$ cat src/rtl/sqrt_fixed_pkg.sv
// Shared fixed-point constants and FSM state encoding for the square-root and squarer cores.
package sqrt_fixed_pkg;

    localparam int Q_ROOT_W    = 8;
    localparam int Q_ROOT_FRAC = 4;
    localparam int Q_RAD_W     = 16;
    localparam int Q_RAD_FRAC  = 8;

    typedef enum logic [1:0] {
        ST_IDLE = 2'd0,
        ST_RUN  = 2'd1,
        ST_DONE = 2'd2
    } sqrt_state_t;

endpackage

$ cat src/rtl/sqrt_residue_check.sv
// Combinational residue x_ref - sq and floor-sqrt bound check (0 <= residue <= 2*Y).
module sqrt_residue_check
    import sqrt_fixed_pkg::*;
#(
    parameter int Y_W = Q_ROOT_W,
    parameter int X_W = Q_RAD_W
) (
    input  logic [X_W-1:0]        i_x_ref,
    input  logic [X_W-1:0]        i_sq,
    input  logic [Y_W-1:0]        i_y,
    output logic signed [X_W:0]   o_residue,
    output logic                  o_floor_ok
);

    logic signed [X_W:0] w_residue;
    logic [X_W-1:0]      w_two_y;

    assign w_residue = $signed({1'b0, i_x_ref}) - $signed({1'b0, i_sq});
    assign w_two_y   = {{(X_W-Y_W-1){1'b0}}, i_y, 1'b0};

    // Sign bit clear means residue >= 0, so the low bits compare as unsigned.
    assign o_residue  = w_residue;
    assign o_floor_ok = !w_residue[X_W] && (w_residue[X_W-1:0] <= w_two_y);

endmodule

$ cat src/rtl/square_shiftadd.sv
// Sequential Q4.4 -> Q8.8 shift-add squarer with start/done handshake.
// Optional residue/floor check against x_ref is enabled by SQUARE_RESIDUE_EN.
module square_shiftadd
    import sqrt_fixed_pkg::*;
#(
    parameter int Y_W = Q_ROOT_W,
    parameter int X_W = Q_RAD_W
) (
    input  logic                 clk,
    input  logic                 rst,
    input  logic                 start,
    input  logic [Y_W-1:0]       y_in,
`ifdef SQUARE_RESIDUE_EN
    input  logic [X_W-1:0]       x_ref,
    output logic signed [X_W:0]  residue,
    output logic                 floor_ok,
`endif
    output logic [X_W-1:0]       sq_out,
    output logic                 done,
    output logic                 busy
);

    localparam int CNT_W = $clog2(Y_W);

    sqrt_state_t      r_state;
    sqrt_state_t      w_next_state;
    logic [Y_W-1:0]   r_y;
    logic [X_W-1:0]   r_acc;
    logic [CNT_W-1:0] r_cnt;
    logic [X_W-1:0]   r_sq;
    logic             r_done;
    logic             w_last;
    logic [X_W-1:0]   w_partial;
    logic [X_W-1:0]   w_sum;

    assign w_last    = (r_cnt == CNT_W'(Y_W-1));
    assign w_partial = r_y[r_cnt] ? (X_W'(r_y) << r_cnt) : '0;
    assign w_sum     = r_acc + w_partial;

    always_ff @(posedge clk) begin
        if (rst) r_state <= ST_IDLE;
        else     r_state <= w_next_state;
    end

    always_comb begin
        w_next_state = r_state;
        case (r_state)
            ST_IDLE: if (start) w_next_state = ST_RUN;
            ST_RUN:  if (w_last) w_next_state = ST_DONE;
            ST_DONE: w_next_state = ST_IDLE;
            default: w_next_state = ST_IDLE;
        endcase
    end

    // The final partial product is folded in combinationally so sq_out lands with done.
    always_ff @(posedge clk) begin
        if (rst) begin
            r_y    <= '0;
            r_acc  <= '0;
            r_cnt  <= '0;
            r_sq   <= '0;
            r_done <= 1'b0;
        end else begin
            case (r_state)
                ST_IDLE: begin
                    r_done <= 1'b0;
                    if (start) begin
                        r_y   <= y_in;
                        r_acc <= '0;
                        r_cnt <= '0;
                    end
                end
                ST_RUN: begin
                    r_acc <= w_sum;
                    r_cnt <= r_cnt + CNT_W'(1);
                    if (w_last) begin
                        r_sq   <= w_sum;
                        r_done <= 1'b1;
                    end
                end
                default: r_done <= 1'b0;
            endcase
        end
    end

`ifdef SQUARE_RESIDUE_EN
    logic [X_W-1:0]      r_x_ref;
    logic signed [X_W:0] r_residue;
    logic                r_floor_ok;
    logic signed [X_W:0] w_residue;
    logic                w_floor_ok;

    sqrt_residue_check #(
        .Y_W(Y_W),
        .X_W(X_W)
    ) u_residue_check (
        .i_x_ref    (r_x_ref),
        .i_sq       (w_sum),
        .i_y        (r_y),
        .o_residue  (w_residue),
        .o_floor_ok (w_floor_ok)
    );

    always_ff @(posedge clk) begin
        if (rst) begin
            r_x_ref    <= '0;
            r_residue  <= '0;
            r_floor_ok <= 1'b0;
        end else if (r_state == ST_IDLE && start) begin
            r_x_ref <= x_ref;
        end else if (r_state == ST_RUN && w_last) begin
            r_residue  <= w_residue;
            r_floor_ok <= w_floor_ok;
        end
    end

    assign residue  = r_residue;
    assign floor_ok = r_floor_ok;
`endif

    assign sq_out = r_sq;
    assign done   = r_done;
    assign busy   = (r_state != ST_IDLE);

endmodule

$ cat config.mk
export PLATFORM = ihp-sg13g2
export DESIGN_NAME = square_shiftadd
export DESIGN_NICKNAME = d
export VERILOG_FILES = /design/src/rtl/sqrt_fixed_pkg.sv /design/src/rtl/sqrt_residue_check.sv /design/src/rtl/square_shiftadd.sv
export SDC_FILE = /design/constraint.sdc
export NUM_CORES = 1
export LEC_CHECK = 0
export BUFFER_PORTS_ARGS = -buffer_cell sg13g2_buf_1
export CAP_MARGIN = 10
export CORE_MARGIN = 20
export CORE_UTILIZATION = 34
export DETAILED_ROUTE_END_ITERATION = 8
export PLACE_DENSITY_LB_ADDON = 0.25
export SYNTH_ARGS = -nofsm -noshare
export SYNTH_HDL_FRONTEND = slang
export SYNTH_SLANG_ARGS = --single-unit
export TNS_END_PERCENT = 1
$ cat constraint.sdc
create_clock -name clk -period 2.7 [get_ports clk]
set_input_delay 0.135 -clock clk [delete_from_list [all_inputs] [get_ports clk]]
set_output_delay 0.135 -clock clk [all_outputs]
set_load 0.05 [all_outputs]
==> flow_results.org, run 1 <==
** Floorplan
- Placeable Area :: 18100 sq um
- Tap cell count :: 0
- Row Count :: 35
- Die width :: 177 um
- The die covers 31300 sq um.
- Die Y-Extent :: 177 um
- In this run the count of I/O pins placed on the die edge is 29.
- Starting density of the core :: a little over a third

** CTS
- The clock reaches the later pin of the worst-skew pair after 0.24 ns.
- No sink is reached through more buffers than the 2 on the longest clock path.
- Total clock buffers created by CTS :: 9
- Number of clock sinks seen by CTS :: 46
- TritonCTS built the clock tree.
- Clock slew at reported path FFs :: 0.05 ns
- CTS built an H-tree with a depth of 3.
- The tree is rooted in a sg13g2_buf_4.

** Yosys
- In this run, distinct cell masters in the synthesized netlist total 35.
- In the synthesized netlist, the number of instances is 466.
- Count of state elements after synthesis :: 46
- After synthesis the cells add up to 6380 sq um.
- Sequential cells were found to cover 35.3% of the synthesized design area.
- The most used flip-flop cell after synthesis is sg13g2_dfrbpq_1.
- For this run, the number of Yosys warnings is 1.
- A synthesized cell averages 13.7 sq um.

** Detailed routing
- The detailed router finished its first iteration with 143 violations.
- Count of unresolved DRC violations after routing :: 0
- Dividing the detail-routed wire length by the instance count gives 22.6 um.
- Wire length reported by the detailed router :: 12.4 mm
- Avg Vias per Cell :: 5.93
- The first detailed-routing pass ran for 4 iterations.
- Number of vias in the routed layout :: 3260
- Post-detailed-route count of antenna-violating nets :: 0

** Layout
- Most common cell after layout, fill and taps aside :: sg13g2_nand2_1
- The finished cells cover approximately 7000 sq um.
- Leaving out fill and tap cells, the most frequent cells in the layout are 68 x sg13g2_nand2_1, 55 x sg13g2_buf_1, 46 x sg13g2_dfrbpq_1, 46 x sg13g2_tiehi, 45 x sg13g2_o21ai_1.
- Final standard cell utilization of the core :: 38.7%
- The repair_antennas step left the layout with diodes totalling 0.
- Final #Nets :: 561
- Share of final-layout standard cells stronger than drive strength 1 :: 4.91%
- Relative to the synthesized area, the layout overhead comes to 9.75%.

** Critical path
- Following the worst setup path forward leads to its endpoint at r_acc[14].
- Critical-path cell with the highest stage delay :: sg13g2_dfrbpq_1
- STA classifies the critical path endpoint as a register.
- Terminus of the critical flop-to-flop path :: r_acc[14]
- In this run the worst setup path begins at r_cnt[1].
- Crit path DAT :: 2.68 ns
- On the worst path, the slowest cell contributes a delay of between 0.2 and 0.25 ns.
- The startpoint identified for the worst register-to-register timing path is r_cnt[1].
- Number of cell instances on the worst register-to-register path :: 15
- The setup check on the worst reg-to-reg path leaves a slack of approximately 0.14 ns.
- Walking the worst path, the cells encountered are buf_4 > mux2_1 > mux2_1 > a21o_1 > o21ai_1 > nand4_1 > a22oi_1 > nand4_1 > nand3_1 > a21o_2 > a22oi_1 > or3_2 > xnor2_1 > o21ai_1 > a21o_1.
- Maximum fanout encountered on the critical timing path :: 8
- Category of the most critical setup path :: reg2reg
- At the worst endpoint, the required time is between 2 and 3 ns.
- Element type at the critical path start :: register

** Run
- Max-capacitance violation count :: 0

** Pwr
- Leakage Power :: 705 nW
- VDD sags by at most 2.93 mV.
- PD cells :: 192 nW/um^2

** Global routing
- The initial antenna violation count is 0.
- Global-route wire length before repair :: around 20 mm
- Global routing used 5.50% of the available tracks across all layers.
- The number of global-route vias before repair came to 3363.
- Entering global routing, the biggest net connects 9 pins.
- Overflow left after global routing :: 0

** Timing
- The clock period could shrink to 2.56 ns.
- The worst pin sits at a relative slew slack of about 85%.
- For this run, the top clock speed supported by timing is 0.391 GHz.
- Hold violation count in the final report :: 0
- Final TNS setup :: 0 ns
- Slew Viols, Final :: 0
- Setup violations remaining at the end of the flow were counted as 0.
- Worst setup margin :: 0.144 ns
- Part of the cycle the worst path needs :: around 95%
- At the pin with the least slew margin, the transition time is about 0.39 ns.
- The number of max-fanout violations in the final report was 0.
- Final clock skew :: 0.00691 ns

** Placement
- At the placement stage, the worst setup path has a slack of 0.177 ns.
- Estimated wirelength of the detail-placed design :: 9.84 mm
- During placement, the flow inserted port buffers numbering 28.
- Global placer's final weighted congestion :: 0.491
- In this run the cell area measured after placement is between 6000 and 7000 sq um.

** Status
- Status :: finished, final reports clean

** Hold path
- Class of the tightest hold or removal check :: in2reg
Yosys cell counts, types with 4 or more instances:
| cell | n | area share, % |
|---|---|---|
| sg13g2_nor2b_1 | 6 | 0.85 |
| sg13g2_mux4_1 | 5 | 3.0 |
| sg13g2_a21oi_1 | 43 | 6.1 |
| sg13g2_nand4_1 | 5 | 0.85 |
| sg13g2_nor3_1 | 11 | 1.6 |
| sg13g2_a21o_1 | 11 | 2.2 |
| sg13g2_mux2_1 | 18 | 5.1 |
| sg13g2_a22oi_1 | 20 | 3.4 |
| sg13g2_nand2_1 | 70 | 8.0 |
| sg13g2_buf_1 | 21 | 2.4 |
| sg13g2_xor2_1 | 8 | 1.8 |
| sg13g2_dfrbpq_1 | 46 | 35 |
| sg13g2_and2_1 | 14 | 2.0 |
| sg13g2_nand2b_1 | 5 | 0.71 |
| sg13g2_nand3_1 | 17 | 2.4 |
| sg13g2_nor2_1 | 41 | 4.7 |
| sg13g2_inv_1 | 29 | 2.5 |
| sg13g2_or2_1 | 4 | 0.57 |
| sg13g2_o21ai_1 | 45 | 6.4 |
| sg13g2_xnor2_1 | 16 | 3.6 |
| sg13g2_buf_2 | 4 | 0.57 |
per-layer routing:
layer	routed length, um	up-vias	global-route usage, %	share of wire, %
Metal1	-	1752	-	-
Metal2	6190	1465	12.6	50
Metal3	6100	43	9.72	49
Metal4	129	0	0	1.0
Metal5	0	-	0	0
repair_timing:
item | in CTS | in global routing
setup buffers | 0 | 10
setup endpoints to repair | 0 | 7
resized for setup | 0 | 7
hold buffers | 0 | 0
layout make-up:
class	count	area, sq um
tie	46	334
fill	1203	11100
timing repair buffer	59	441
multi-input combinational	358	3670
clock buffer	9	131
inverter	30	165
sequential	46	2250
clock inverter	2	10.9
worst min path at each step:
stage / slack, ns / startpoint / end / depth (start not counted)
finish: 0.06 / y_in[7] / r_y[7] / 3
global route: 0.03 / y_in[6] / r_y[6] / 3
CTS: 0.04 / y_in[3] / r_y[3] / 3
detailed placement: 0.29 / sq_out[11] / sq_out[11] / 2
global placement: 0.28 / sq_out[1] / sq_out[1] / 2
floorplan: 0.24 / y_in[0] / r_y[0] / 2
report_power, final:
part / switching, mW / internal, mW
Clock: 0.156 / 0.125
Sequential: 0.0105 / 0.931
Combinational: 0.0757 / 0.0468
Total: 0.242 / 1.10
sequential cells by signal, summed over array words and instances (netlist names):
name	count
r_state	2
r_acc	16
r_y	8
r_cnt	3
sq_out	16
done	1
stage by stage:
stage	total power, mW	cells	hold WS, ns
global placement	1.07	529	0.280
detailed placement	1.07	529	0.286
global route	1.40	550	0.0313
finish	1.34	550	0.0609
CTS	1.35	540	0.0402
floorplan	1.05	511	0.241
cells by family after synthesis:
logic type             after synthesis  synth area share [%]
AND/OR/NAND/NOR                    188                  24.7
AO/OA/AOI/OAI                      123                  19.0
buffers and inverters               61                  7.33
flip-flops                          46                  35.3
XOR/XNOR                            24                  5.46
multiplexers                        23                  8.10
other                                1                 0.114
critical path, delay by kind of cell, from the launching register on:
kind                   cells  cell delay [ns]
multiplexers               2             0.32
buffers and inverters      1             0.15
AND/OR/NAND/NOR            4             0.69
flip-flops                 1             0.23
AO/OA/AOI/OAI              7             0.90
XOR/XNOR                   1             0.16
No activity file was read; power rests on OpenSTA's default activity.
==> run 2, diff against run 1 <==
==> constraint.sdc (replaced) <==
create_clock -name clk -period 2.7 [get_ports clk]
set_input_delay 0.54 -clock clk [delete_from_list [all_inputs] [get_ports clk]]
set_output_delay 0.54 -clock clk [all_outputs]
set_load 0.05 [all_outputs]
==> flow_results.org, run 2 (synthesis results as in run 1) <==
** Layout
- The antenna diode instance count was 0 (unchanged).
- The fraction of layout cells with a size suffix above 1 was 4.60% (-0.31 points).
- Leaving out fill and tap cells, the most frequent cell in the layout is sg13g2_nand2_1.
- Finished Layout Cells :: 543 (-1.3%)
- The post-layout net count is 554 (-1.2%).
- Top library cells by usage in the layout, fill and taps aside :: 70 x sg13g2_nand2_1, 48 x sg13g2_buf_1, 46 x sg13g2_tiehi
- Layout overhead on the synthesized area :: 8.90%
- The final core utilization came to 38.4% (-0.30 points).

** Pwr
- PD cells :: 193 nW/um^2 (+0.74%)
- Fraction of power spent switching nets :: 18.0% (about the same)
- Internal power of the cells :: 1.10 mW (about the same)
- The worst-case vdd ir drop came to 3.73 mV (+27%).
- The net switching power is 0.242 mW (about the same).
- Combinational power share :: 8.9% (-0.2 points)
- Leakage Power :: 709 nW (+0.61%)
- Share of total power in sequential cells :: 70.1% (about the same)
- The overall power of the completed layout was 1.34 mW (about the same).
- Clock network power share :: 21.0% (about the same)

** Critical path
- Tracing the worst setup path back leads to its startpoint at r_cnt[1].
- The worst setup path is of the reg2reg kind.
- In this run the critical register-to-register path is captured at r_acc[14].
- Maximum fanout encountered on the critical timing path :: 8 (unchanged)
- Crit path DAT :: 2.60 ns (-0.08 ns)
- Number of cell instances on the worst register-to-register path :: 15 (unchanged)
- STA classifies the critical path endpoint as a register.
- Worst EP required :: 2.82 ns (about the same)
- In this run the worst setup path terminates at r_acc[14].
- R2R Setup Slk :: 0.21 ns (+0.07 ns)
- Element type at the critical path start :: register
- Startpoint of the lowest-slack register-to-register path :: r_cnt[1]

** Detailed routing
- Number of detailed-route iterations in the first pass :: 4 (unchanged)
- Mean routed wirelength per cell :: 22.8 um (+0.82%)
- Post-detailed-route count of antenna-violating nets :: 0 (unchanged)
- First-iteration detailed-routing DRC count :: 130 (-9.1%)
- The via count normalized by instance count was 5.94 (+0.17%).
- Number of vias in the routed layout :: 3224 (-1.1%)
- Wire length reported by the detailed router :: 12.4 mm (-0.47%)
- The detailed-route DRC error count came to 0 (unchanged).

** Floorplan
- Die Y-Extent :: 177 um (unchanged)
- The number of top-level design ports is 29 (unchanged).
- The initial standard-cell utilization of the core was 35.3% (unchanged).
- The site row count was 35 (unchanged).
- Placeable Area :: 18100 sq um (unchanged)
- The die span in x was 177 um (unchanged).
- The die area came to 31300 sq um (unchanged).
- Tap cell count :: 0 (unchanged)

** Placement
- Inst Count DP :: 529 (unchanged)
- The placed wire-length estimate was 9.95 mm (+1.2%).
- The final weighted congestion of routability-driven global placement came to 0.492 (+0.20%).
- Number of input and output port buffers inserted :: 28 (unchanged)

** CTS
- The maximum root-to-sink buffer count was 2 (unchanged).
- Number of clock sinks seen by CTS :: 46 (unchanged)
- The post-cts hold buffer count came to 0 (unchanged).
- CTS Root Buffer Type :: sg13g2_buf_4
- TritonCTS built the clock tree.
- Clock slew at reported path FFs :: 0.05 ns (about the same)
- The clock insertion delay at the later pin of the skew report came to 0.24 ns (about the same).
- The maximum level of the CTS H-tree was 3 (unchanged).
- Total clock buffers created by CTS :: 9 (unchanged)

** Global routing
- The pin count of the biggest net entering global routing came to 9 (unchanged).
- Global-route wire length before repair :: 19.6 mm (-2.5%)
- Overflow left after global routing :: 0 (unchanged)
- Number of antenna violations at the first check in global routing :: 0 (unchanged)
- Global Route Usage Sum :: 5.43% (-0.067 points)
- The number of global-route vias before repair came to 3248 (-3.4%).

** Timing
- Slew Viols, Final :: 0 (unchanged)
- Final clock skew :: 0.0122 ns (+0.00532 ns)
- Slew @ Worst Pin :: 0.398 ns (+0.0110 ns)
- The worst slew margin relative to its limit was 84.1% (-0.44 points).
- The total negative slack came to 0 ns (unchanged).
- Part of the cycle the worst path needs :: 92.1% (-2.6 points)
- The number of max-fanout violations in the final report was 0 (unchanged).
- The worst hold margin is 0.291 ns (+0.230 ns).
- Setup repair after global routing left no endpoint under its margin.
- Final setup violation count :: 0 (unchanged)
- The hold violation count in the final report was 0 (unchanged).
- The fmax was 0.402 GHz (+2.8%).
- The minimum clock period came to 2.49 ns (-0.0692 ns).

** Run
- Max-capacitance violation count :: 0 (unchanged)

** Hold path
- In this run the worst hold path is classified as reg2reg.

** Status
- Status :: finished, final reports clean
-- run 2: cell type report --
class                   instances  area (sq um)
multi-input cells             358          3660
fillers                      1209         11100
inverters                      30           165
clock buffers                   9           131
flip-flops and latches         46          2260
repair buffers                 52           396
tie cells                      46           334
clock inverters                 2          10.9
-- run 2: worst min path at each step --
stage	depth (start not counted)	startpoint	slack (ns)	end
2_1_floorplan	1	r_state[0]	0.30	r_state[0]
3_3_place_gp	2	sq_out[2]	0.28	sq_out[2]
3_5_place_dp	2	sq_out[2]	0.28	sq_out[2]
4_1_cts	2	sq_out[2]	0.29	sq_out[2]
5_1_grt	2	sq_out[1]	0.31	sq_out[1]
6_report	2	sq_out[2]	0.29	sq_out[2]
-- run 2: routing by layer --
| layer | GRT usage (%) | wire [um] | vias to the layer above |
|---|---|---|---|
| Metal5 | 0 | 36 | - |
| Metal4 | 0 | 294 | 2 |
| Metal3 | 9.62 | 6010 | 44 |
| Metal2 | 12.4 | 6020 | 1435 |
| Metal1 | - | - | 1743 |
-- run 2: worst max-delay path: stages (launching register included) --
cell and delay (ns):
sg13g2_dfrbpq_2 0.22, sg13g2_buf_4 0.13, sg13g2_mux2_1 0.17, sg13g2_mux2_1 0.13
sg13g2_a21o_1 0.16, sg13g2_o21ai_1 0.12, sg13g2_nand4_1 0.17, sg13g2_a22oi_1 0.15
sg13g2_nand4_1 0.21, sg13g2_nand3_1 0.10, sg13g2_a21o_2 0.13, sg13g2_a22oi_1 0.08
sg13g2_or3_2 0.21, sg13g2_xnor2_1 0.15, sg13g2_o21ai_1 0.12, sg13g2_a21o_1 0.12
-- run 2: stage by stage --
| step | setup slack, ns | instance area, sq um |
|---|---|---|
| 2_1_floorplan | 0.525 | 6710 |
| 3_3_place_gp | 0.232 | 6760 |
| 3_5_place_dp | 0.124 | 6760 |
| 4_1_cts | 0.104 | 6900 |
| 5_1_grt | 0.00959 | 6950 |
| 6_report | 0.213 | 6950 |
-- run 2: repair_timing --
| item | CTS | global route |
|---|---|---|
| gates resized for setup | 0 | 8 |
| setup endpoints to repair | 0 | 8 |
| setup buffers | 0 | 3 |
-- run 2: power groups by stage --
stage | Combinational (mW) | Sequential (mW) | Clock (mW)
floorplan | 0.101 | 0.947 | 0
global placement | 0.115 | 0.954 | 0
detailed placement | 0.117 | 0.954 | 0
CTS | 0.117 | 0.940 | 0.304
global route | 0.133 | 0.941 | 0.331
finish | 0.120 | 0.942 | 0.282
==> run 3, diff against run 2 <==
--- a/config.mk
+++ b/config.mk
@@ -10,7 +10,7 @@
 export CORE_MARGIN = 20
 export CORE_UTILIZATION = 34
 export DETAILED_ROUTE_END_ITERATION = 8
-export PLACE_DENSITY_LB_ADDON = 0.25
+export PLACE_DENSITY = 0.6
 export SYNTH_ARGS = -nofsm -noshare
 export SYNTH_HDL_FRONTEND = slang
 export SYNTH_SLANG_ARGS = --single-unit
==> flow_results.org, run 3 (synthesis results as in run 1) <==
** CTS
- Total clock buffers created by CTS :: 9 (unchanged)
- The maximum root-to-sink buffer count was 2 (unchanged).
- H-tree lvl count :: 3 (unchanged)
- Number of clock sinks seen by CTS :: 46 (unchanged)
- CTS Root Buffer Type :: sg13g2_buf_4
- TritonCTS built the clock tree.
- Clock slew at reported path FFs :: 0.05 ns (about the same)
- The clock insertion delay at the later pin of the skew report is 0.23 ns (about the same).

** Timing
- Hold violation count in the final report :: 0 (unchanged)
- The final count of pins violating max slew came to 0 (unchanged).
- The worst slew margin relative to its limit came to 85.3% (+1.2 points).
- Max-fanout violation count :: 0 (unchanged)
- The final count of negative-setup-slack endpoints was 0 (unchanged).
- Slew @ Worst Pin :: 0.368 ns (-0.0295 ns)
- The final worst clock skew is 0.00642 ns (-0.00581 ns).
- The part of the cycle the worst path needs was 93.2% (+1.1 points).
- The minimum clock period came to 2.52 ns (+0.0305 ns).
- The fmax was 0.397 GHz (-1.2%).

** Floorplan
- The number of top-level design ports was 29 (unchanged).
- Starting density of the core :: 35.3% (unchanged)
- The site row count was 35 (unchanged).
- Tap cell count :: 0 (unchanged)
- The die area came to 31300 sq um (unchanged).
- The die span in x came to 177 um (unchanged).
- Placeable Area :: 18100 sq um (unchanged)
- The die span in y was 177 um (unchanged).

** Critical path
- Element type at the critical path start :: register
- Category of the most critical setup path :: reg2reg
- Worst EP required :: 2.82 ns (about the same)
- The reg-to-reg setup timing slack was 0.18 ns (-0.03 ns).
- The highest fanout seen on the critical path came to 7 (-1).
- Kind of end point of the critical path :: register
- Startpoint of the lowest-slack register-to-register path :: r_cnt[1]
- The signal arrival time at the worst endpoint came to 2.64 ns (+0.04 ns).
- The critical path starts at r_cnt[1].

** Layout
- Top library cells by usage in the layout, fill and taps aside :: 70 x sg13g2_nand2_1, 55 x sg13g2_buf_1, 46 x sg13g2_tiehi
- Most common cell after layout, fill and taps aside :: sg13g2_nand2_1
- The number of standard cells in the layout, taps in and fillers out was 550 (+1.3%).
- The total area of sequential cells came to 2260 sq um (about the same).
- The antenna diode instance count was 0 (unchanged).
- Number of inserted filler cells in the final layout :: 1200 (-0.74%)
- Layout overhead on the synthesized area :: 9.52%
- The final core utilization is 38.6% (+0.22 points).
- The multi-input logic area came to 3650 sq um (about the same).
- Share of final-layout standard cells stronger than drive strength 1 :: 4.18% (-0.42 points)
- The post-layout net count came to 561 (+1.3%).

** Global routing
- Global-route wire length before repair :: 19.5 mm (-0.63%)
- The number of global-route vias before repair is 3221 (-0.83%).
- The pin count of the biggest net entering global routing is 9 (unchanged).
- Metal2 usage in global routing :: 12.6% (+0.17 points)
- Layer carrying the most global-route usage :: Metal2
- The overall overflow remaining after global route is 0 (unchanged).
- The routing usage on Metal4 came to 0% (unchanged).
- The Metal3 usage came to 9.10% (-0.52 points).
- The combined global-route utilization of all metal layers is 5.32% (-0.11 points).
- Number of antenna violations at the first check in global routing :: 0 (unchanged)

** Hold path
- The min-delay analysis places its worst path in the category reg2reg.
- Hold path startpoint :: sq_out[2]

** Detailed routing
- The detailed-route wire length per cell is 22.0 um (-3.3%).
- The total via count in the routed design was 3245 (+0.65%).
- The detailed-routing iteration count for the pre-antenna-repair pass came to 4 (unchanged).
- Count of unresolved DRC violations after routing :: 0 (unchanged)
- The via count normalized by instance count was 5.90 (-0.63%).
- First-iteration detailed-routing DRC count :: 169 (+30%)
- Post-detailed-route count of antenna-violating nets :: 0 (unchanged)
- Wire length reported by the detailed router :: 12.1 mm (-2.0%)

** Placement
- The number of buffer cells added on primary ports came to 28 (unchanged).
- The placed wire-length estimate came to 9.76 mm (-2.0%).
- The final weighted congestion of routability-driven global placement was 0.487 (-1.1%).
- Inst Count DP :: 533 (+0.76%)

** Status
- The run finished with clean final reports.

** Run
- Max-capacitance violation count :: 0 (unchanged)

** Pwr
- PD cells :: 191 nW/um^2 (-1.3%)
- The worst-case vdd ir drop was 2.10 mV (-44%).
- The leakage dissipation is 706 nW (-0.44%).
run 3: path summary, 6_finish.rpt:
path / depth (start not counted) / to
setup reg to reg: 17 / r_acc[14]
hold / removal: 2 / sq_out[2]
setup / recovery: 17 / r_acc[14]
hold reg to reg: 2 / sq_out[2]
run 3: worst max-delay path, cell delays in order, from the launching register on:
cell,delay (ns)
sg13g2_dfrbpq_2,0.24
sg13g2_buf_2,0.14
sg13g2_a21o_1,0.11
sg13g2_o21ai_1,0.05
sg13g2_buf_2,0.10
sg13g2_o21ai_1,0.13
sg13g2_buf_1,0.18
sg13g2_nand4_1,0.14
sg13g2_nor3_1,0.17
sg13g2_a22oi_1,0.13
sg13g2_nand4_1,0.10
sg13g2_nand3_1,0.12
sg13g2_a21o_2,0.16
sg13g2_a22oi_1,0.10
sg13g2_or3_2,0.15
sg13g2_xnor2_1,0.15
sg13g2_and3_1,0.16
sg13g2_a21o_1,0.07
run 3: final cells by class:
cell class / count / share of cell area [%]
multi-input cells: 358 / 52.3
flip-flops and latches: 46 / 32.3
repair buffers: 59 / 6.31
tie cells: 46 / 4.78
inverters: 30 / 2.36
clock buffers: 9 / 1.87
clock inverters: 2 / 0.156
run 3: report_power, final:
| group | switching [mW] | internal (mW) | total (mW) |
|---|---|---|---|
| logic | 0.0748 | 0.0461 | 0.121 |
| registers | 0.00987 | 0.931 | 0.941 |
| clock network | 0.147 | 0.125 | 0.273 |
| total | 0.232 | 1.10 | 1.33 |
run 3: timing repair:
item / CTS / global route
setup endpoints to repair: 0 / 5
hold buffers: 0 / 0
setup buffers: 0 / 6
gates resized for setup: 0 / 2
run 3: stage by stage:
stage	power, mW	area (sq um)	setup TNS, ns	worst slack, ns	hold slack (ns)
finish	1.33	6990	0	0.183	0.288
global route	1.38	6990	-0.0127	-0.0127	0.298
CTS	1.34	6940	0	0.127	0.292
detailed placement	1.07	6800	0	0.159	0.280
global placement	1.07	6800	0	0.200	0.278
floorplan	1.05	6710	0	0.525	0.302
run 3: per-layer routing:
layer | vias up | share of wire [%] | routed length (um)
Metal2 | 1430 | 51 | 6140
Metal1 | 1753 | - | -
Metal4 | 3 | 2.2 | 266
Metal5 | - | 0.53 | 64
Metal3 | 59 | 47 | 5640
